The PDK used here is ASAP7 with modified .lib files: the timing, capacitance and power values were changed, while the .lef, .gds and wire RC files are unchanged. All results below are for the modified .lib, and differ from what the original PDK gives.

## src/rtl/sync_fifo_if.sv

```systemverilog
// Handshake bundle for sync_fifo: write port, FWFT read port and status.
// Status signals are only live when the FIFO is built with SYNC_FIFO_STAT_EN.
interface sync_fifo_if #(
  parameter int unsigned DATA_W = 8,
  parameter int unsigned ADDR_W = 4
);
  logic              clr;
  logic [DATA_W-1:0] din;
  logic              din_dv;
  logic              full;
  logic [DATA_W-1:0] dout;
  logic              dout_dv;
  logic              dout_rd;
  logic [ADDR_W:0]   level;
  logic              afull;
  logic              overflow;
  logic              underflow;

  modport master (
    output clr, din, din_dv, dout_rd,
    input  full, dout, dout_dv, level, afull, overflow, underflow
  );

  modport slave (
    input  clr, din, din_dv, dout_rd,
    output full, dout, dout_dv, level, afull, overflow, underflow
  );
endinterface

```

## src/rtl/sync_fifo.sv

```systemverilog
// Single-clock first-word-fall-through FIFO, 2^ADDR_W x DATA_W, with synchronous flush.
// Define SYNC_FIFO_STAT_EN to build the level/afull/overflow/underflow status logic.
module sync_fifo #(
  parameter int unsigned DATA_W    = 8,
  parameter int unsigned ADDR_W    = 4,
  parameter int unsigned AFULL_THR = 12
) (
  input  logic           clk,
  input  logic           rst_n,
  sync_fifo_if.slave     bus
);
  localparam int unsigned DEPTH = 1 << ADDR_W;
  localparam int unsigned PTR_W = ADDR_W + 1;

  logic [DATA_W-1:0] mem_q [DEPTH];
  logic [PTR_W-1:0]  wr_ptr_q, wr_ptr_d;
  logic [PTR_W-1:0]  rd_ptr_q, rd_ptr_d;
  logic              full_q, full_d;
  logic              dv_q, dv_d;
  logic              wr_en, rd_en;

  // Accept decisions use registered full/valid so nothing combinational reaches outputs.
  always_comb begin
    wr_en    = bus.din_dv  && !full_q && !bus.clr;
    rd_en    = bus.dout_rd &&  dv_q   && !bus.clr;
    wr_ptr_d = wr_ptr_q;
    rd_ptr_d = rd_ptr_q;
    if (bus.clr) begin
      wr_ptr_d = '0;
      rd_ptr_d = '0;
    end else begin
      if (wr_en) wr_ptr_d = wr_ptr_q + PTR_W'(1);
      if (rd_en) rd_ptr_d = rd_ptr_q + PTR_W'(1);
    end
    full_d = (wr_ptr_d[ADDR_W-1:0] == rd_ptr_d[ADDR_W-1:0]) &&
             (wr_ptr_d[ADDR_W] != rd_ptr_d[ADDR_W]);
    dv_d   = (wr_ptr_d != rd_ptr_d);
  end

  always_ff @(posedge clk or negedge rst_n) begin
    if (!rst_n) begin
      wr_ptr_q <= '0;
      rd_ptr_q <= '0;
      full_q   <= 1'b0;
      dv_q     <= 1'b0;
    end else begin
      wr_ptr_q <= wr_ptr_d;
      rd_ptr_q <= rd_ptr_d;
      full_q   <= full_d;
      dv_q     <= dv_d;
    end
  end

  // Storage is deliberately not reset or flushed; pointers alone define contents.
  always_ff @(posedge clk) begin
    if (wr_en) mem_q[wr_ptr_q[ADDR_W-1:0]] <= bus.din;
  end

  assign bus.full    = full_q;
  assign bus.dout_dv = dv_q;
  assign bus.dout    = mem_q[rd_ptr_q[ADDR_W-1:0]];

`ifdef SYNC_FIFO_STAT_EN
  logic [PTR_W-1:0] level_q, level_d;
  logic             afull_q, afull_d;
  logic             ovf_q, ovf_d;
  logic             udf_q, udf_d;

  always_comb begin
    level_d = wr_ptr_d - rd_ptr_d;
    afull_d = (level_d >= PTR_W'(AFULL_THR));
    ovf_d   = ovf_q;
    udf_d   = udf_q;
    if (bus.clr) begin
      ovf_d = 1'b0;
      udf_d = 1'b0;
    end else begin
      if (bus.din_dv  &&  full_q) ovf_d = 1'b1;
      if (bus.dout_rd && !dv_q)   udf_d = 1'b1;
    end
  end

  always_ff @(posedge clk or negedge rst_n) begin
    if (!rst_n) begin
      level_q <= '0;
      afull_q <= 1'b0;
      ovf_q   <= 1'b0;
      udf_q   <= 1'b0;
    end else begin
      level_q <= level_d;
      afull_q <= afull_d;
      ovf_q   <= ovf_d;
      udf_q   <= udf_d;
    end
  end

  assign bus.level     = level_q;
  assign bus.afull     = afull_q;
  assign bus.overflow  = ovf_q;
  assign bus.underflow = udf_q;
`else
  assign bus.level     = '0;
  assign bus.afull     = 1'b0;
  assign bus.overflow  = 1'b0;
  assign bus.underflow = 1'b0;
`endif
endmodule

```

## src/flat_wrapper.sv

```systemverilog
// flat-port wrapper written by rule: the top's interface ports become plain ports
module sync_fifo_flat 
#(
  parameter int unsigned DATA_W    = 8,
  parameter int unsigned ADDR_W    = 4,
  parameter int unsigned AFULL_THR = 12
)
  (clk, rst_n, bus_clr, bus_din, bus_din_dv, bus_dout_rd, bus_full, bus_dout, bus_dout_dv, bus_level, bus_afull, bus_overflow, bus_underflow);
  sync_fifo_if #(.DATA_W(DATA_W), .ADDR_W(ADDR_W)) bus_i ();
  input  logic clk;
  input  logic rst_n;
  input wire logic [$bits(bus_i.clr)-1:0] bus_clr;
  input wire logic [$bits(bus_i.din)-1:0] bus_din;
  input wire logic [$bits(bus_i.din_dv)-1:0] bus_din_dv;
  input wire logic [$bits(bus_i.dout_rd)-1:0] bus_dout_rd;
  output wire logic [$bits(bus_i.full)-1:0] bus_full;
  output wire logic [$bits(bus_i.dout)-1:0] bus_dout;
  output wire logic [$bits(bus_i.dout_dv)-1:0] bus_dout_dv;
  output wire logic [$bits(bus_i.level)-1:0] bus_level;
  output wire logic [$bits(bus_i.afull)-1:0] bus_afull;
  output wire logic [$bits(bus_i.overflow)-1:0] bus_overflow;
  output wire logic [$bits(bus_i.underflow)-1:0] bus_underflow;
  assign bus_i.clr = bus_clr;
  assign bus_i.din = bus_din;
  assign bus_i.din_dv = bus_din_dv;
  assign bus_i.dout_rd = bus_dout_rd;
  assign bus_full = bus_i.full;
  assign bus_dout = bus_i.dout;
  assign bus_dout_dv = bus_i.dout_dv;
  assign bus_level = bus_i.level;
  assign bus_afull = bus_i.afull;
  assign bus_overflow = bus_i.overflow;
  assign bus_underflow = bus_i.underflow;
  sync_fifo #(.DATA_W(DATA_W), .ADDR_W(ADDR_W), .AFULL_THR(AFULL_THR)) u_core (.clk(clk), .rst_n(rst_n), .bus(bus_i));
endmodule
```

## config.mk

```make
export PLATFORM = asap7
export DESIGN_NAME = sync_fifo_flat
export DESIGN_NICKNAME = d
export VERILOG_FILES = /design/src/rtl/sync_fifo_if.sv /design/src/rtl/sync_fifo.sv /design/src/flat_wrapper.sv
export SDC_FILE = /design/constraint.sdc
export NUM_CORES = 1
export LEC_CHECK = 0
export ABC_CLOCK_PERIOD_IN_PS = 211
export BUFFER_PORTS_ARGS = -buffer_cell BUFx2_ASAP7_75t_R
export CAP_MARGIN = 10
export CORE_MARGIN = 1
export CORE_UTILIZATION = 56
export CORNER = TC
export CTS_BUF_LIST = BUFx16f_ASAP7_75t_R
export CTS_CLUSTER_DIAMETER = 50
export CTS_CLUSTER_SIZE = 16
export DETAILED_ROUTE_END_ITERATION = 10
export MAX_ROUTING_LAYER = M5
export PLACE_DENSITY = 0.78
export SLEW_MARGIN = 5
export SYNTH_ARGS = -nofsm -noshare
export SYNTH_HDL_FRONTEND = slang
export SYNTH_SLANG_ARGS = --single-unit
export TC_NLDM_LIB_FILES = /design/modified/asap7sc7p5t_AO_RVT_TT_nldm_211120.lib /design/modified/asap7sc7p5t_INVBUF_RVT_TT_nldm_220122.lib /design/modified/asap7sc7p5t_OA_RVT_TT_nldm_211120.lib /design/modified/asap7sc7p5t_SIMPLE_RVT_TT_nldm_211120.lib /design/modified/asap7sc7p5t_SEQ_RVT_TT_nldm_220123.lib
```

## constraint.sdc

```tcl
# times in ps, capacitances in fF
create_clock -name clk -period 211 [get_ports clk]
set_input_delay 0 -clock clk [delete_from_list [all_inputs] [get_ports clk]]
set_output_delay 0 -clock clk [all_outputs]
set_load 5 [all_outputs]
```

## asap7_excerpts/config.mk

```make
# Some lines of asap7/config.mk
# The design's config.mk overrides what is set with ?=.
export DONT_USE_CELLS          = *x1p*_ASAP7* *xp*_ASAP7*
export DONT_USE_CELLS          += SDF* ICG*
export IO_PLACER_H             ?= M4
export IO_PLACER_V             ?= M5
export PLACE_DENSITY ?= 0.60
export MIN_ROUTING_LAYER       ?= M2
export MIN_CLK_ROUTING_LAYER   ?= M4
export MAX_ROUTING_LAYER       ?= M7
```

## asap7_excerpts/tech.lef

```lef
# Some lines of asap7/lef/asap7_tech_1x_201209.lef
LAYER M1
  TYPE ROUTING ;
  DIRECTION VERTICAL ;
  PITCH 0.036 ;
  WIDTH 0.018 ;
END M1
LAYER M2
  TYPE ROUTING ;
  DIRECTION HORIZONTAL ;
  WIDTH 0.018 ;
  PITCH 0.045 0.036 ;
END M2
LAYER M3
  TYPE ROUTING ;
  DIRECTION VERTICAL ;
  PITCH 0.036 ;
  WIDTH 0.018 ;
END M3
LAYER M4
  TYPE ROUTING ;
  DIRECTION HORIZONTAL ;
  PITCH 0.048 ;
  WIDTH 0.024 ;
END M4
LAYER M5
  TYPE ROUTING ;
  DIRECTION VERTICAL ;
  PITCH 0.048 ;
  WIDTH 0.024 ;
END M5
LAYER M6
  TYPE ROUTING ;
  DIRECTION HORIZONTAL ;
  PITCH 0.064 ;
  WIDTH 0.032 ;
END M6
LAYER M7
  TYPE ROUTING ;
  DIRECTION VERTICAL ;
  PITCH 0.064 ;
  WIDTH 0.032 ;
  TYPE ROUTING ;
  DIRECTION VERTICAL ;
END M7
# Some lines of asap7/lef/asap7sc7p5t_28_R_1x_220121a.lef
SITE asap7sc7p5t
  CLASS CORE ;
  SIZE 0.054 BY 0.270 ;
END asap7sc7p5t
```

## asap7_excerpts/setRC.tcl

```tcl
# Some lines of asap7/setRC.tcl
# Resistance in kohm and capacitance in fF, per um of wire. Final timing uses extracted values instead.
set_layer_rc -layer M2 -resistance 4.62311E-02 -capacitance 1.84542E-01
set_layer_rc -layer M3 -resistance 3.63251E-02 -capacitance 1.53955E-01
set_layer_rc -layer M4 -resistance 2.03083E-02 -capacitance 1.89434E-01
set_layer_rc -layer M5 -resistance 1.93005E-02 -capacitance 1.71593E-01
set_layer_rc -layer M6 -resistance 1.18619E-02 -capacitance 1.76146E-01
set_layer_rc -layer M7 -resistance 1.25311E-02 -capacitance 1.47030E-01
set_wire_rc -signal -resistance 3.23151E-02 -capacitance 1.73323E-01
set_wire_rc -clock -resistance 5.13971E-02 -capacitance 1.44549E-01
```

## asap7_excerpts/modified/cells.lib

```liberty
/* modified .lib: these are not the original PDK's values */
/* Excerpt of the modified library that the flow read. It holds, for a selection of cell families,
   the type with the most instances after synthesis of run 1. It also covers part of the worst setup
   path after synthesis of run 1. Some of that path's arcs have their delay table, with only the
   index points near the path's slews and loads. Of an arc's conditions, only those that set its
   delay on the path are kept. The other tables are samples, cut to their first index points. All
   files have the units and conditions of the first. Everything else is left out. */
/* /design/modified/asap7sc7p5t_AO_RVT_TT_nldm_211120.lib (modified) */
library (asap7sc7p5t_AO_RVT_TT_nldm_211120) {
  delay_model : table_lookup;
  capacitive_load_unit (1,ff);
  leakage_power_unit : "1pW";
  time_unit : "1ps";
  voltage_unit : "1V";
  nom_voltage : 0.7;
  lu_table_template (delay_template_7x7_x1) {
    variable_1 : input_net_transition;
    variable_2 : total_output_net_capacitance;
  }
  power_lut_template (power_template_7x7_x1) {
    variable_1 : input_transition_time;
    variable_2 : total_output_net_capacitance;
  }
  cell (AO21x1_ASAP7_75t_R) {
    area : 0.08748;
    leakage_power () {
      value : 106.773;
    }
    pin (Y) {
      direction : output;
      function : "(A1 * A2) + (B)";
      timing () {
        related_pin : "A1";
        timing_sense : positive_unate;
        timing_type : combinational;
        cell_rise (delay_template_7x7_x1) {
          index_1 ("5, 10");
          index_2 ("0.72, 1.44");
          values ( \
            "18.8479, 22.5473", \
            "20.1003, 23.7979" \
          );
        }
      }
      internal_power () {
        related_pin : "B";
        when : "(!A1 * !A2)";
        rise_power (power_template_7x7_x1) {
          index_1 ("5, 10");
          index_2 ("0.72, 1.44, 2.88");
          values ( \
            "0.15464, 0.160843, 0.165921", \
            "0.148275, 0.154128, 0.159392" \
          );
        }
      }
    }
    pin (A1) {
      direction : input;
      capacitance : 0.578266;
    }
    pin (A2) {
      direction : input;
      capacitance : 0.592821;
    }
    pin (B) {
      direction : input;
      capacitance : 0.593566;
    }
  }
}
/* /design/modified/asap7sc7p5t_INVBUF_RVT_TT_nldm_220122.lib (modified) */
library (asap7sc7p5t_INVBUF_RVT_TT_nldm_211120) {
  lu_table_template (delay_template_7x7_x1) {
    variable_1 : input_net_transition;
    variable_2 : total_output_net_capacitance;
  }
  cell (BUFx2_ASAP7_75t_R) {
    area : 0.0729;
    leakage_power () {
      value : 129.605;
    }
    pin (Y) {
      direction : output;
      function : "A";
    }
    pin (A) {
      direction : input;
      capacitance : 0.571679;
    }
  }
  cell (BUFx3_ASAP7_75t_R) {
    area : 0.08748;
    pin (Y) {
      direction : output;
      function : "A";
      timing () {
        related_pin : "A";
        timing_sense : positive_unate;
        timing_type : combinational;
        cell_fall (delay_template_7x7_x1) {
          index_1 ("5, 10, 20");
          index_2 ("5.76, 11.52");
          values ( \
            "13.1227, 16.9797", \
            "14.1077, 17.9778", \
            "16.2242, 19.9961" \
          );
        }
      }
    }
    pin (A) {
      direction : input;
      capacitance : 0.673661;
    }
  }
  cell (INVx1_ASAP7_75t_R) {
    area : 0.04374;
    leakage_power () {
      value : 33.7648;
    }
    pin (Y) {
      direction : output;
      function : "!A";
      timing () {
        related_pin : "A";
        timing_sense : negative_unate;
        timing_type : combinational;
        cell_rise (delay_template_7x7_x1) {
          index_1 ("5, 10");
          index_2 ("0.72, 1.44");
          values ( \
            "7.11436, 10.1365", \
            "8.96034, 11.9644" \
          );
        }
      }
    }
    pin (A) {
      direction : input;
      capacitance : 0.508341;
    }
  }
}
/* /design/modified/asap7sc7p5t_OA_RVT_TT_nldm_211120.lib (modified) */
library (asap7sc7p5t_OA_RVT_TT_nldm_211120) {
  lu_table_template (delay_template_7x7_x1) {
    variable_1 : input_net_transition;
    variable_2 : total_output_net_capacitance;
  }
  cell (OA21x2_ASAP7_75t_R) {
    area : 0.10206;
    leakage_power () {
      value : 117.363;
    }
    pin (Y) {
      direction : output;
      function : "(A1 * B) + (A2 * B)";
      timing () {
        related_pin : "A1";
        timing_sense : positive_unate;
        timing_type : combinational;
        cell_rise (delay_template_7x7_x1) {
          index_1 ("5, 10");
          index_2 ("1.44, 2.88");
          values ( \
            "19.3521, 22.7357", \
            "20.7475, 24.1287" \
          );
        }
      }
    }
    pin (A1) {
      direction : input;
      capacitance : 0.499216;
    }
    pin (A2) {
      direction : input;
      capacitance : 0.526402;
    }
    pin (B) {
      direction : input;
      capacitance : 0.515389;
    }
  }
}
/* /design/modified/asap7sc7p5t_SIMPLE_RVT_TT_nldm_211120.lib (modified) */
library (asap7sc7p5t_SIMPLE_RVT_TT_nldm_211120) {
  lu_table_template (delay_template_7x7_x1) {
    variable_1 : input_net_transition;
    variable_2 : total_output_net_capacitance;
  }
  power_lut_template (power_template_7x7_x1) {
    variable_1 : input_transition_time;
    variable_2 : total_output_net_capacitance;
  }
  cell (AND2x2_ASAP7_75t_R) {
    area : 0.08748;
    leakage_power () {
      value : 97.3609;
    }
    pin (Y) {
      direction : output;
      function : "(A * B)";
    }
    pin (A) {
      direction : input;
      capacitance : 0.512326;
    }
    pin (B) {
      direction : input;
      capacitance : 0.557901;
    }
  }
  cell (AND2x4_ASAP7_75t_R) {
    area : 0.1458;
    pin (Y) {
      direction : output;
      function : "(A * B)";
      timing () {
        related_pin : "B";
        timing_sense : positive_unate;
        timing_type : combinational;
        cell_fall (delay_template_7x7_x1) {
          index_1 ("5, 10, 20, 40");
          index_2 ("2.88, 5.76");
          values ( \
            "13.0045, 15.1572", \
            "14.1667, 16.3431", \
            "16.7456, 18.9173", \
            "21.2366, 23.4534" \
          );
        }
      }
    }
    pin (A) {
      direction : input;
      capacitance : 1.08419;
    }
    pin (B) {
      direction : input;
      capacitance : 1.0456;
    }
  }
  cell (NAND2x1_ASAP7_75t_R) {
    area : 0.08748;
    leakage_power () {
      value : 55.6537;
    }
    pin (Y) {
      direction : output;
      function : "(!A) + (!B)";
      timing () {
        related_pin : "A";
        timing_sense : negative_unate;
        timing_type : combinational;
        cell_rise (delay_template_7x7_x1) {
          index_1 ("5, 10, 20");
          index_2 ("0.72, 1.44, 2.88");
          values ( \
            "7.78283, 10.006, 14.3421", \
            "9.06937, 11.3655, 15.6871", \
            "11.813, 14.0659, 18.4411" \
          );
        }
      }
      internal_power () {
        related_pin : "B";
        rise_power (power_template_7x7_x1) {
          index_1 ("5, 10");
          index_2 ("0.72, 1.44");
          values ( \
            "0.16675, 0.173383", \
            "0.16019, 0.165387" \
          );
        }
      }
    }
    pin (A) {
      direction : input;
      capacitance : 1.0892;
    }
    pin (B) {
      direction : input;
      capacitance : 1.08936;
    }
  }
  cell (NOR2x1_ASAP7_75t_R) {
    area : 0.08748;
    leakage_power () {
      value : 45.1345;
    }
    pin (Y) {
      direction : output;
      function : "(!A * !B)";
      timing () {
        related_pin : "A";
        timing_sense : negative_unate;
        timing_type : combinational;
        cell_rise (delay_template_7x7_x1) {
          index_1 ("5, 10");
          index_2 ("0.72, 1.44");
          values ( \
            "6.55228, 8.53302", \
            "7.6138, 9.61018" \
          );
        }
      }
    }
    pin (A) {
      direction : input;
      capacitance : 1.00136;
    }
    pin (B) {
      direction : input;
      capacitance : 1.01718;
    }
  }
  cell (OR3x1_ASAP7_75t_R) {
    area : 0.08748;
    leakage_power () {
      value : 71.1263;
    }
    pin (Y) {
      direction : output;
      function : "(A) + (B) + (C)";
    }
    pin (A) {
      direction : input;
      capacitance : 0.573764;
    }
    pin (B) {
      direction : input;
      capacitance : 0.53647;
    }
    pin (C) {
      direction : input;
      capacitance : 0.536748;
    }
  }
  cell (OR4x1_ASAP7_75t_R) {
    area : 0.10206;
    pin (Y) {
      direction : output;
      function : "(A) + (B) + (C) + (D)";
      timing () {
        related_pin : "C";
        timing_sense : positive_unate;
        timing_type : combinational;
        cell_fall (delay_template_7x7_x1) {
          index_1 ("10, 20");
          index_2 ("0.72, 1.44");
          values ( \
            "38.1328, 42.3256", \
            "40.215, 44.4235" \
          );
        }
      }
    }
    pin (A) {
      direction : input;
      capacitance : 0.57829;
    }
    pin (B) {
      direction : input;
      capacitance : 0.535299;
    }
    pin (C) {
      direction : input;
      capacitance : 0.531344;
    }
    pin (D) {
      direction : input;
      capacitance : 0.550215;
    }
  }
  cell (TIEHIx1_ASAP7_75t_R) {
    area : 0.04374;
    leakage_power () {
      value : 0.973285;
    }
    pin (H) {
      direction : output;
      function : "1";
    }
  }
  cell (XNOR2x2_ASAP7_75t_R) {
    area : 0.16038;
    leakage_power () {
      value : 208.153;
    }
    pin (Y) {
      direction : output;
      function : "(A * B) + (!A * !B)";
    }
    pin (A) {
      direction : input;
      capacitance : 0.855936;
    }
    pin (B) {
      direction : input;
      capacitance : 0.827506;
    }
  }
  cell (XOR2x1_ASAP7_75t_R) {
    area : 0.17496;
    pin (Y) {
      direction : output;
      function : "(A * !B) + (!A * B)";
      timing () {
        related_pin : "B";
        timing_sense : positive_unate;
        timing_type : combinational;
        when : "!A";
        cell_fall (delay_template_7x7_x1) {
          index_1 ("5, 10, 20, 40");
          index_2 ("0.72, 1.44, 2.88");
          values ( \
            "23.7322, 25.8773, 29.3666", \
            "25.127, 27.2798, 30.8175", \
            "28.5434, 30.7134, 34.2936", \
            "34.8871, 37.1339, 40.6366" \
          );
        }
      }
    }
    pin (A) {
      direction : input;
      capacitance : 1.33672;
    }
    pin (B) {
      direction : input;
      capacitance : 1.33987;
    }
  }
}
/* /design/modified/asap7sc7p5t_SEQ_RVT_TT_nldm_220123.lib (modified) */
library (asap7sc7p5t_SEQ_RVT_TT_nldm_220123) {
  lu_table_template (delay_template_7x7) {
    variable_1 : input_net_transition;
    variable_2 : total_output_net_capacitance;
  }
  power_lut_template (passive_power_template_7x1) {
    variable_1 : input_transition_time;
  }
  cell (DFFASRHQNx1_ASAP7_75t_R) {
    area : 0.37908;
    pin (QN) {
      direction : output;
      function : "IQN";
      timing () {
        related_pin : "CLK";
        timing_sense : non_unate;
        timing_type : rising_edge;
        cell_fall (delay_template_7x7) {
          index_1 ("5, 10");
          index_2 ("1.44, 2.88");
          values ( \
            "36.0425, 41.674", \
            "37.1119, 42.7461" \
          );
        }
      }
    }
    pin (CLK) {
      direction : input;
      capacitance : 0.398093;
    }
    pin (D) {
      direction : input;
      capacitance : 0.483044;
    }
    pin (RESETN) {
      direction : input;
      capacitance : 0.636219;
    }
    pin (SETN) {
      direction : input;
      capacitance : 0.928327;
    }
    ff (IQN,IQNN) {
      clear : "!SETN";
      clocked_on : "CLK";
      next_state : "!D";
      preset : "!RESETN";
    }
  }
  cell (DFFHQNx1_ASAP7_75t_R) {
    area : 0.2916;
    leakage_power () {
      value : 142.437;
    }
    pin (QN) {
      direction : output;
      function : "IQN";
    }
    pin (CLK) {
      direction : input;
      capacitance : 0.408273;
      internal_power () {
        when : "(!D * !QN)";
        fall_power (passive_power_template_7x1) {
          index_1 ("5, 10");
          values ( \
            "0.539407, 0.536181" \
          );
        }
      }
    }
    pin (D) {
      direction : input;
      capacitance : 0.480587;
    }
    ff (IQN,IQNN) {
      clocked_on : "CLK";
      next_state : "!D";
    }
  }
}
```

# results with the modified .lib
---- Word-level counts from Yosys, hierarchy flattened ----
Memories as Yosys holds them, arrays and structs flattened.
Cells that the tools add are included.
word-level totals
  RAM bits ................................ 128
  register bits ........................... 12
  output and inout bits ................... 18
  memories kept ........................... 1
  input port bits ......................... 13
  logic and storage cells ................. 23
memory list
  memory        depth  width  read ports  clocked after memory_dff  write ports  RTL line         RTL
  u_core.mem_q  16     8      1           0                         1            sync_fifo.sv:15  logic [DATA_W-1:0] mem_q [DEPTH];
cells by class
  reduce and logical (&&, ||, !) cells .... 7
  equality and inequality tests ........... 3
  add/subtract/negate cells ............... 2
  mux-type cells .......................... 6
operators with widths
  cell                                          count
  2-to-1 mux 5 bit                              4
  adder 5 x 1 -> 5 bit (second input constant)  2
  logical AND 1 bit                             5
  inequality test 5 bit                         1
  == test 4 bit                                 1
  logical NOT 1 bit                             2
  2-to-1 mux 1 bit                              2
  inequality test 1 bit                         1

---- Logic depth before layout (Yosys ltp) ----
Gate-level depths: netlist of run 1.
  depth in word-level cells ............... 7
  depth in mapped cells ................... 9

---- Least setup slack after synthesis of run 1 ----
No wires, ideal clock.
  path type ............................... flip-flop to flip-flop
  from .................................... register u_core.wr_ptr_q[0]
  to ...................................... register u_core.dv_q (netlist: u_core.bus.dout_dv)
  cell stages (with the launch flop) ...... 8
  path slack .............................. -32.4 ps
  library setup time ...................... 5.3 ps
  arrival time ............................ 238.2 ps
  data required time ...................... 205.7 ps
  cells stage by stage .................... DFFASRHQNx1 OR3x1 OR5x1 BUFx3 XOR2x1 AND2x4 XOR2x1 OR4x1
between the ends
  word-level cells in the longest chain between the ends .. 4
ends and longest elaborated chain
  item                    RTL line         RTL
  start, declared         sync_fifo.sv:16  logic [PTR_W-1:0] wr_ptr_q, wr_ptr_d;
  start signal, assigned  sync_fifo.sv:47  wr_ptr_q <= wr_ptr_d;
  adder 5 x 1 -> 5 bit    sync_fifo.sv:32  if (wr_en) wr_ptr_d = wr_ptr_q + PTR_W'(1);
  2-to-1 mux 5 bit        sync_fifo.sv:32
  2-to-1 mux 5 bit        sync_fifo.sv:28  if (bus.clr) begin
  net u_core.wr_ptr_d[4]  sync_fifo.sv:16
  inequality test 5 bit   sync_fifo.sv:37  dv_d = (wr_ptr_d != rd_ptr_d);
  net u_core.dv_d         sync_fifo.sv:19  logic dv_q, dv_d;
  end signal, assigned    sync_fifo.sv:50  dv_q <= dv_d;
  end, declared           sync_fifo.sv:19
The timed path passes the listed nets, and every way through them passes these cells.

---- Worst setup path in the final report of run 1 ----
  from .................................... register u_core.rd_ptr_q[2]
  to ...................................... output port bus_dout[6]
between the ends
  word-level cells in the longest chain between the ends .. 1
ends and longest elaborated chain
  item                    RTL line            RTL
  start, declared         sync_fifo.sv:17     logic [PTR_W-1:0] rd_ptr_q, rd_ptr_d;
  start signal, assigned  sync_fifo.sv:48     rd_ptr_q <= rd_ptr_d;
  memory (16 x 8 bit)     --
  end, declared           flat_wrapper.sv:17  output wire logic [$bits(bus_i.dout)-1:0] bus_dout;
Every way passes these cells.

---- The excerpt's cells in the synthesized netlist of run 1 ----
cells by type
  cell              count  area of all instances (um^2)
  DFFHQNx1          128    37.325
  AO21x1            112    9.798
  NAND2x1           96     8.398
  BUFx2             69     5.030
  NOR2x1            66     5.774
  OA21x2            64     6.532
  INVx1             49     2.143
  AND2x2            26     2.274
  OR3x1             25     2.187
  DFFASRHQNx1       12     4.549
  XNOR2x2           6      0.962
  OR4x1             3      0.306
  XOR2x1            2      0.350
  BUFx3             2      0.175
  AND2x4            1      0.146
  TIEHIx1           1      0.044
  other types (15)  125    13.720
  total             787    99.713

---- Slew, load and delay along the worst setup path after synthesis of run 1 ----
No wires, ideal clock.
launch
  path type ............................... flip-flop to flip-flop
  clock arrival at the launching flip-flop .. 0.0 ps
arc by arc
  cell         timing arc  edge in and out  input slew (ps)  fanout  load (fF)  cell delay (ps)
  DFFASRHQNx1  CLK -> QN   rise -> fall     0.0              3       2.12       37.6
  OR3x1        C -> Y      fall -> fall     20.3             1       0.49       31.0
  OR5x1        E -> Y      fall -> fall     10.7             1       0.67       47.8
  BUFx3        A -> Y      fall -> fall     16.3             8       8.41       17.2
  XOR2x1       B -> Y      fall -> fall     13.5             1       1.05       27.3
  AND2x4       B -> Y      fall -> fall     15.3             2       1.78       14.7
  XOR2x1       B -> Y      fall -> fall     5.7              2       1.10       25.1
  OR4x1        C -> Y      fall -> fall     13.8             1       0.48       37.5
at the end point
  arrival time ............................ 238.2 ps
  data required time ...................... 205.7 ps
  path slack .............................. -32.4 ps

# results with the modified .lib
==> flow_summary.toml, run 1 <==
[outcome]
status = "finished, violations left"
violations = "setup timing"

[floorplan]
die_w_um = 15.34
core-area_um2 = 175.7
start_util_pct = 56.74
die_h_um = 15.34
die_area_um2 = 235.4
fp-row-count = 49
ios = 31

[sta]
timing.fmax_mhz = 4122
min_period_over_period_pct = 115.0
hold_viol = 0
setup_ws_ps = -31.60
rsz0062_at_grt = "true"
setup_tns_ps = -283.0
maxSlewViolCount = 0
setup_viol = 10
slew-limit-headroom_pct = 81.66
fin_skew_ps = 6.427
min_period_ps = 242.6
fin_hold_ws_ps = 1.037
worstMarginPinSlew_ps = 58.70

[setup_path]
ff2ff_path_depth = 9
worstReg2RegEnd = "u_core.bus.dout_dv"
cp-startpoint = "u_core.rd_ptr_q[2]"
critPathKind = "register to primary output"
rr_startpoint = "u_core.rd_ptr_q[0]"
start_kind = "register"
endpoint_kind = "primary output"
r2r_slack_ps = -29
worstPathArrival_ps = 243
critPathMaxFanout = 24
crit_end = "bus_dout[6]"
required_ps = 211

[cts]
cts_max_level = 4
clock_path_buffers = 2
cts_root_buffer = "BUFx16f"
clkTransAtPathRegs_ps = 8
clock_latency_ps = 36
cts_tree = "done"
cts.sinks = 140
cts_buffers = 17

[power]
p_int_uw = 1871
seq_power_share_pct = 37.2
p_sw_share_pct = 25.41
vdd_drop_max_v = 0.009083
cellPowerDensity_mw_per_mm2 = 21760
power_frac_comb_pct = 22.5
p_switching_uw = 637.5
leakagePower_uw = 0.08526
p_clk_share_pct = 40.3

[route]
wl_per_cell_um = 2.117
drt_iter0_markers = 283
remaining_drc_errors = 0
ant_nets = 0
postRouteWirelength_um = 2043
vias = 7058
firstDrtPassIters = 4
vias_per_cell = 7.314

[synthesis]
synth_area_um2 = 99.71
ys_types = 31
synth_cells = 787
synth_seq_cells = 140
synthArstFlopShare_pct = 8.571
synth_area_leaders = "DFFHQNx1 37%, AO21x1 9.8%, NAND2x1 8.4%, OA21x2 6.6%, OA211x2 5.8%"
synth_top_flop_cell = "DFFHQNx1"
avgSynthCellArea_um2 = 0.1267
ys_warn_count = 1
seq_area_frac_synth_pct = 41.99
synth_top_area_share_pct = 37.43
yosys.area.top_type = "DFFHQNx1"

[layout]
drive_gt1_share_pct = 35.52
fillers = 874
syn2layout_area_growth_pct = 15.62
final_nets = 868
final_cell_area_um2 = 115.3
diodes = 0

[place]
place_hpwl_um = 1297
port-buffer-count = 22
globalplace.congestion = 0.6937
dpl_cell_area_um2 = 104.4

[hold_path]
hold_path_class = "primary input to register"
hold_path_depth = 4

[global_routing]
grt_max_degree = 33
grt-ovfl-total = 0
grt_pass1_wl_um = 3096
track_usage_pct = 13.61
grt_pass1_vias = 6414

[flow_run]
maxCapViolations = 0
## state kept, by name (all words and copies together), names as in the netlist
| name | cells |
|---|---|
| u_core.bus.full | 1 |
| u_core.mem_q | 128 |
| u_core.bus.dout_dv | 1 |
| u_core.rd_ptr_q | 5 |
| u_core.wr_ptr_q | 5 |
## routing by layer
layer / up-vias / share of wire (%) / wire length (um) / GRT usage, %
M5: 0 / 2.1 / 43 / 2.870
M7: - / 0 / 0 / -
M2: 3814 / 37 / 760 / 24.34
M3: 450 / 50 / 1022 / 21.09
M4: 41 / 11 / 217 / 2.658
M6: 0 / 0 / 0 / -
M1: 2753 / - / - / -
## metrics by stage
stage | util (%) | total power, uW | instances | worst slack [ps]
final | 65.60 | 2509 | 965 | -31.60
after global routing | 65.60 | 2562 | 965 | -37.33
after CTS | 64.71 | 2489 | 955 | -29.82
after detailed placement | 59.40 | 1442 | 904 | -19.30
after global placement | 59.40 | 1435 | 904 | -16.37
after floorplan | - | 1364 | 805 | -23.01
## critical path, cell delays in order (launching register included)
cell and delay, ps:
DFFASRHQNx1 43, BUFx5 22, OA211x2 38, OR3x1 35, AO21x1 30, OA21x2 19
BUFx3 13
## cell usage in the layout, fill, tap and decap left out, types with 2 or more instances in the layout
master	instances
AOI21x1	8
BUFx4	2
TIEHIx1	12
OR4x1	3
TIELOx1	8
XOR2x1	2
AND2x2	25
NAND2x1	94
BUFx4f	6
OAI22x1	9
BUFx3	51
AND4x1	3
BUFx12f	5
OR2x2	19
INVx3	11
OA211x2	50
OA21x2	64
NOR2x1	66
XNOR2x2	6
AND2x4	2
DFFHQNx1	128
OR3x1	25
INVx2	4
AND5x1	3
BUFx2	28
INVx1	45
AO21x1	112
OR5x1	5
BUFx5	2
NAND2x2	2
BUFx6f	8
DFFASRHQNx1	12
AND3x1	21
INVx4	3
BUFx16f	18
## cell usage after synthesis (6+ instances only)
library cell / number
AND2x2: 26
AND3x1: 21
AO21x1: 112
AOI21x1: 8
BUFx2: 69
DFFASRHQNx1: 12
DFFHQNx1: 128
INVx1: 49
NAND2x1: 96
NOR2x1: 66
OA211x2: 50
OA21x2: 64
OAI22x1: 9
OR2x2: 19
OR3x1: 25
XNOR2x2: 6
## area by class of cell
cell class	instances	area (um^2)	share of cell area, %
Clock buffer	18	5.774	5.008
Sequential cell	140	41.87	36.32
Inverter	50	2.289	1.986
Timing Repair Buffer	102	10.12	8.777
Multi-Input combinational cell	524	50.52	43.82
Tie cell	20	0.8748	0.7588
Tap cell	98	2.858	2.479
Clock inverter	13	0.9769	0.8474
## kinds of logic (layout without fill, tap and decap cells)
logic type,Yosys count,after routing,synth area share [%]
buffers and inverters,121,183,7.428
AO/OA/AOI/OAI,246,246,24.96
flip-flops,140,140,41.99
other,2,20,0.08773
AND/OR/NAND/NOR,269,269,24.05
XOR/XNOR,9,9,1.477
## what timing repair did
item,CTS,global route
gates cloned,5,7
hold buffers,12,1
resized for setup,26,23
pin swaps,21,30
hold endpoints to repair,21,2
setup buffers,3,2
endpoints found under the setup margin,10,18
## power groups by stage
stage	clock network (uW)	logic (uW)	registers, uW
2_1_floorplan	0	430	933
3_3_place_gp	0	497	938
3_5_place_dp	0	502	940
4_1_cts	1020	541	932
5_1_grt	1040	584	937
6_report	1010	564	932
## worst min path at each step
| stage | start | to | slack (ps) |
|---|---|---|---|
| after floorplan | rst_n | u_core.bus.dout_dv | -13 |
| after global placement | rst_n | u_core.wr_ptr_q[2] | 1 |
| after detailed placement | rst_n | u_core.wr_ptr_q[1] | 1 |
| after CTS | bus_din[2] | u_core.mem_q[15][2] | 0.2 |
| after global routing | bus_din[7] | u_core.mem_q[15][7] | 2 |
| final | bus_clr | u_core.wr_ptr_q[1] | 1 |
No activity file was read; power rests on OpenSTA's default activity.
==> inputs of run 2 (changes only) <==
--- a/config.mk
+++ b/config.mk
@@ -5,6 +5,7 @@
 export SDC_FILE = /design/constraint.sdc
 export NUM_CORES = 1
 export LEC_CHECK = 0
+export ABC_AREA = 1
 export ABC_CLOCK_PERIOD_IN_PS = 211
 export BUFFER_PORTS_ARGS = -buffer_cell BUFx2_ASAP7_75t_R
 export CAP_MARGIN = 10
@@ -16,7 +17,7 @@
 export CTS_CLUSTER_SIZE = 16
 export DETAILED_ROUTE_END_ITERATION = 10
 export MAX_ROUTING_LAYER = M5
-export PLACE_DENSITY = 0.78
+export PLACE_DENSITY_LB_ADDON = 0.08
 export SLEW_MARGIN = 5
 export SYNTH_ARGS = -nofsm -noshare
 export SYNTH_HDL_FRONTEND = slang
# results with the modified .lib
==> run 2 against run 1 <==
- the flow now finishes without violations
- flip-flop and latch count stayed put
- design area is 5.4% higher
- core utilization is 1.8 points lower
- first-iteration DRC count is 30% lower
- area after synthesis is 8.0% higher
- critical path depth is 3 higher
- clock skew is 1.7 ps lower
- global-route usage is 0.37 points higher
- sequential power is 2.5% lower
- cell count is 1.9% higher
- highest routed layer unchanged
==> flow_summary.toml, run 2 <==
[layout]
multi_input_area_um2 = 59.30
ff_latch_area_um2 = 41.87
diodes = 0
layout_commonest_cell = "NOR2x1"
syn2layout_area_growth_pct = 12.78
final_cell_mix = "141 x NOR2x1, 128 x DFFHQNx1, 108 x NAND2x1, 105 x OAI21x1, 72 x AO21x1"
fillers = 976
final_nets = 881
final_core_util_pct = 63.81
largest_register_ffs = 128
drive_gt1_share_pct = 22.02

[floorplan]
die_h_um = 15.87
start_util_pct = 56.58
core-area_um2 = 190.4
fp-row-count = 51
die_w_um = 15.87
die_area_um2 = 251.8
ios = 31

[place]
place_hpwl_um = 1413
globalplace.congestion = 0.6205
place_ws_ps = 19.35
port-buffer-count = 22

[route]
wl_m3_um = 1098
firstDrtPassIters = 4
remaining_drc_errors = 0
ant_nets = 0
wl_per_cell_um = 2.212
vias = 7030
postRouteWirelength_um = 2174
drt_iter0_markers = 199
drt-m2-wl_um = 863
routed-wl-m4_um = 181
vias_per_cell = 7.152

[power]
leakagePower_uw = 0.08448
cellPowerDensity_mw_per_mm2 = 20310
vdd_drop_max_v = 0.01051

[synthesis]
synth_top_area_share_pct = 34.66
ys_warn_count = 1
synth_most_common_cell = "NOR2x1"
synth_top_flop_cell = "DFFHQNx1"
synth_area_leaders = "DFFHQNx1 35%, NOR2x1 12%, OAI21x1 11%, NAND2x1 9.1%, AO21x1 5.8%"
synth_area_um2 = 107.7
avgSynthCellArea_um2 = 0.1305
ys_types = 30
seq_area_frac_synth_pct = 38.88
yosys.area.top_type = "DFFHQNx1"
synth_cells = 825
synth_seq_cells = 140
synth_commonest_cells = "142 x NOR2x1, 128 x DFFHQNx1, 112 x NAND2x1"
synthArstFlopShare_pct = 8.571

[global_routing]
m4_usage_pct = 2.598
m3_usage_pct = 22.45
grt_pass1_vias = 6634
grt_use_m2_pct = 24.99
top_usage_layer = "M2"
track_usage_pct = 13.98
grt_pass1_wl_um = 3368
grt-ovfl-total = 0
grt_max_degree = 68

[flow_run]
maxCapViolations = 0

[cts]
cts_tree = "done"
cts_root_buffer = "BUFx16f"
clock_path_buffers = 2
cts_buffers = 17
clkTransAtPathRegs_ps = 7
cts_max_level = 4
cts.sinks = 140
clock_latency_ps = 34

[sta]
fin_hold_ws_ps = 2.943
setup_ws_ps = 6.541
setup_viol = 0
maxSlewViolCount = 0
setup_tns_ps = 0
slew-limit-headroom_pct = 78.41
min_period_ps = 204.5
hold_viol = 0
timing.fmax_mhz = 4891
min_period_over_period_pct = 96.90
fin_skew_ps = 4.751
worstMarginPinSlew_ps = 69.07

[setup_path]
worstPathArrival_ps = 204
critPathMaxFanout = 15
start_kind = "register"
critPathKind = "register to primary output"
required_ps = 211
endpoint_kind = "primary output"
ff2ff_path_depth = 12

[hold_path]
hold_path_class = "primary input to async pin"

[outcome]
status = "completed"
==> run 2: changes by cell type in the layout (fill, tap and decap cells not counted), sizes merged, moves of 22 or more <==
| cell | delta |
|---|---|
| OAI21 | +105 |
| NOR2 | +85 |
| OA211 | -50 |
| AO21 | -40 |
| OA21 | -37 |
| INV | -32 |
| BUF | -28 |
| AOI21 | +22 |
==> run 2: cells by family after synthesis <==
logic type	synth area share, %
and+or+nand+nor	31.16
buffers and inverters	6.363
other	0.08122
AOI/OAI and AO/OA	23.51
DFF	38.88
==> run 2: path summary, 6_finish.rpt <==
| kind | start | endpoint | slack (ps) |
|---|---|---|---|
| setup / recovery | u_core.rd_ptr_q[0] | bus_dout[4] | 7 |
| hold / removal | rst_n | u_core.bus.full | 3 |
| setup reg to reg | u_core.rd_ptr_q[0] | u_core.bus.dout_dv | 8 |
| hold reg to reg | u_core.mem_q[4][7] | u_core.mem_q[4][7] | 32 |
| max in group asynchronous | rst_n | u_core.wr_ptr_q[1] | 195 |
| min in group clk | bus_din[0] | u_core.mem_q[9][0] | 3 |
==> run 2: routing by layer <==
metal | vias up | share of wire [%]
M1 | 2762 | -
M2 | 3923 | 40
M3 | 316 | 51
M4 | 29 | 8.3
M5 | 0 | 1.5
M6 | 0 | 0
M7 | - | 0
==> run 2: per-stage QoR <==
step           instance area [um^2]  std cells  power, uW
2_1_floorplan                 108.5        843       1254
3_3_place_gp                  110.8        930       1307
3_5_place_dp                  110.8        930       1311
4_1_cts                       119.7        975       2459
5_1_grt                       121.5        983       2519
6_report                      121.5        983       2467
==> run 2: area by class of cell <==
class / count / area share (%)
clock inverters: 11 / 0.7202
flip-flops and latches: 140 / 34.47
well taps: 102 / 2.449
clock buffers: 21 / 5.546
multi-input cells: 598 / 48.82
repair buffers: 71 / 6.278
tie cells: 20 / 0.7202
inverters: 20 / 0.9963
==> run 2: power breakdown <==
group,leakage [uW],switching (uW),total (uW),internal (uW)
sequential,0.0183,63.2,909,846
combinational,0.0553,203,418,215
clock,0.0108,360,1140,781
==> run 2: timing repair <==
action,4_1_cts,5_1_grt
endpoints found under the setup margin,8,8
pin swaps,2,11
endpoints found under the hold margin,22,0
setup buffers,3,5
gates cloned,0,3
resized for setup,11,15
hold buffers,10,0
==> run 2: worst max-delay path, stage by stage (launching register included) <==
cell,delay [ps]
DFFASRHQNx1,36
BUFx3,14
INVx4,11
BUFx6f,12
OA21x2,24
OAI21x1,7
AND3x1,19
OAI21x1,14
NAND2x1,14
BUFx3,14
==> inputs of run 3 (changes only) <==
--- a/config.mk
+++ b/config.mk
@@ -16,6 +16,7 @@
 export CTS_CLUSTER_DIAMETER = 50
 export CTS_CLUSTER_SIZE = 16
 export DETAILED_ROUTE_END_ITERATION = 10
+export HOLD_SLACK_MARGIN = 6.0
 export MAX_ROUTING_LAYER = M5
 export PLACE_DENSITY_LB_ADDON = 0.08
 export SLEW_MARGIN = 5
# results with the modified .lib
==> run 3 against run 2 <==
- flip-flop and latch count unchanged
- highest routed layer unchanged
- routed wire length increased by 0.60%
- critical path depth unchanged
- worst setup slack improved by 0.051 ps
- largest cell class unchanged
- cell count is 1.0% higher
==> flow_summary.toml, run 3 (synthesis gave the netlist of run 2 again) <==
[outcome]
status = "completed"

[floorplan]
fp-row-count = 51
start_util_pct = 56.58
ios = 31
die_w_um = 15.87
die_h_um = 15.87
core-area_um2 = 190.4
die_area_um2 = 251.8

[setup_path]
worstPathArrival_ps = 204
rr_startpoint = "u_core.rd_ptr_q[0]"
cp_cell_sequence = "BUFx3, INVx4, BUFx6f, OA21x2, OAI21x1, AND3x1, OAI21x1, NAND2x1, BUFx3"
critPathKind = "register to primary output"
endpoint_kind = "primary output"
crit_family = "buffers and inverters"
cp.depth = 9
worstReg2RegEnd = "u_core.bus.dout_dv"
start_kind = "register"
r2r_slack_ps = 8
crit_end = "bus_dout[4]"
worst-path-buf-inv = 4
critPathMaxFanout = 15
required_ps = 211
max_stage_delay_ps = 36
cp-startpoint = "u_core.rd_ptr_q[0]"
ff2ff_path_depth = 12
crit_path_top_delay_cell = "DFFASRHQNx1"

[cts]
cts_root_buffer = "BUFx16f"
cts_max_level = 4
clock_latency_ps = 35
cts_tree = "done"
clkTransAtPathRegs_ps = 7
cts.sinks = 140
clock_path_buffers = 2
cts_buffers = 17

[route]
wl_per_cell_um = 2.202
wl_m3_um = 1106
drt_iter0_markers = 207
vias_per_cell = 7.137
remaining_drc_errors = 0
routed-wl-m4_um = 185
vias = 7087
firstDrtPassIters = 2
postRouteWirelength_um = 2187
ant_nets = 0
drt-m2-wl_um = 863

[place]
place_inst = 930
dpl_cell_area_um2 = 110.8
place_hpwl_um = 1413
port-buffer-count = 22
globalplace.congestion = 0.6205

[sta]
timing.fmax_mhz = 4892
min_period_ps = 204.4
fin_skew_ps = 4.883
slew-limit-headroom_pct = 78.75
hold_viol = 0
setup_viol = 0
maxSlewViolCount = 0
worstMarginPinSlew_ps = 68.01
min_period_over_period_pct = 96.88

[global_routing]
grt-ovfl-total = 0
grt_pass1_wl_um = 3384
grt_pass1_vias = 6676
grt_max_degree = 68
track_usage_pct = 14.03

[hold_path]
hold_path_class = "primary input to register"
hp-start = "bus_din_dv"
hold_path_depth = 5

[layout]
final_nets = 891
final_cells = 993
layout_commonest_cell = "NOR2x1"
syn2layout_area_growth_pct = 13.46
final_cell_area_um2 = 122.2
drive_gt1_share_pct = 22.90
diodes = 0
final_cell_mix = "141 x NOR2x1, 128 x DFFHQNx1, 108 x NAND2x1, 105 x OAI21x1, 72 x AO21x1"
largest_register_ffs = 128
fillers = 974

[power]
cellPowerDensity_mw_per_mm2 = 20220
vdd_drop_max_v = 0.01051
leakagePower_uw = 0.08519

[flow_run]
maxCapViolations = 0
[run 3: changes by cell type in the layout (fill, tap and decap cells not counted)]
| cell | previous run | this run |
|---|---|---|
| BUFx2 | 28 | 38 |
[run 3: final cells by class]
class	instances	area, um^2	area share, %
repair buffers	81	8.354	6.837
clock buffers	21	6.736	5.512
flip-flops and latches	140	41.87	34.27
clock inverters	11	0.8748	0.7159
inverters	20	1.210	0.9903
multi-input cells	598	59.30	48.53
well taps	102	2.974	2.434
tie cells	20	0.8748	0.7159
[run 3: worst register-to-register path, delay by kind of cell, from the launching register on]
| kind | cells | stage delay [ps] |
|---|---|---|
| flops | 1 | 37 |
| compound gates | 1 | 17 |
| simple gates | 7 | 81 |
| buf+inv | 4 | 56 |
[run 3: layer usage]
metal	GRT usage (%)	vias to the layer above	part of all wire [%]
M1	-	2783	-
M2	25.01	3964	39
M3	22.58	311	51
M4	2.630	29	8.5
M5	2.090	0	1.4
M6	-	0	0
M7	-	-	0
[run 3: worst min-delay path by stage]
stage                              end  slack [ps]
floorplan           u_core.bus.dout_dv         -13
global placement    u_core.rd_ptr_q[1]           3
detailed placement  u_core.rd_ptr_q[1]           3
CTS                 u_core.wr_ptr_q[1]           7
global route        u_core.wr_ptr_q[1]           8
finish              u_core.wr_ptr_q[1]           6
[run 3: per-stage QoR]
step / power, uW / hold WS (ps) / setup WS (ps) / setup TNS, ps / util [%]
2_1_floorplan: 1254 / -13.12 / 23.40 / 0 / -
3_3_place_gp: 1307 / 2.990 / 20.06 / 0 / 58.18
3_5_place_dp: 1311 / 3.145 / 19.35 / 0 / 58.18
4_1_cts: 2462 / 6.649 / 0.4546 / 0 / 63.26
5_1_grt: 2523 / 7.661 / -0.1018 / -0.1018 / 64.19
6_report: 2471 / 6.486 / 6.593 / 0 / 64.19
[run 3: repair_timing]
| item | CTS | global route |
|---|---|---|
| setup buffers | 3 | 5 |
| gates cloned | 0 | 3 |
| gates resized for setup | 11 | 15 |
| hold endpoints to repair | 66 | 0 |
| hold buffers | 20 | 0 |
| setup endpoints to repair | 8 | 8 |
| pin swaps | 2 | 11 |
[run 3: power breakdown]
group | leakage (uW) | total, uW | internal (uW) | switching [uW]
sequential | 0.0183 | 909 | 846 | 63.2
clock | 0.0108 | 1140 | 781 | 359
combinational | 0.0560 | 421 | 217 | 204
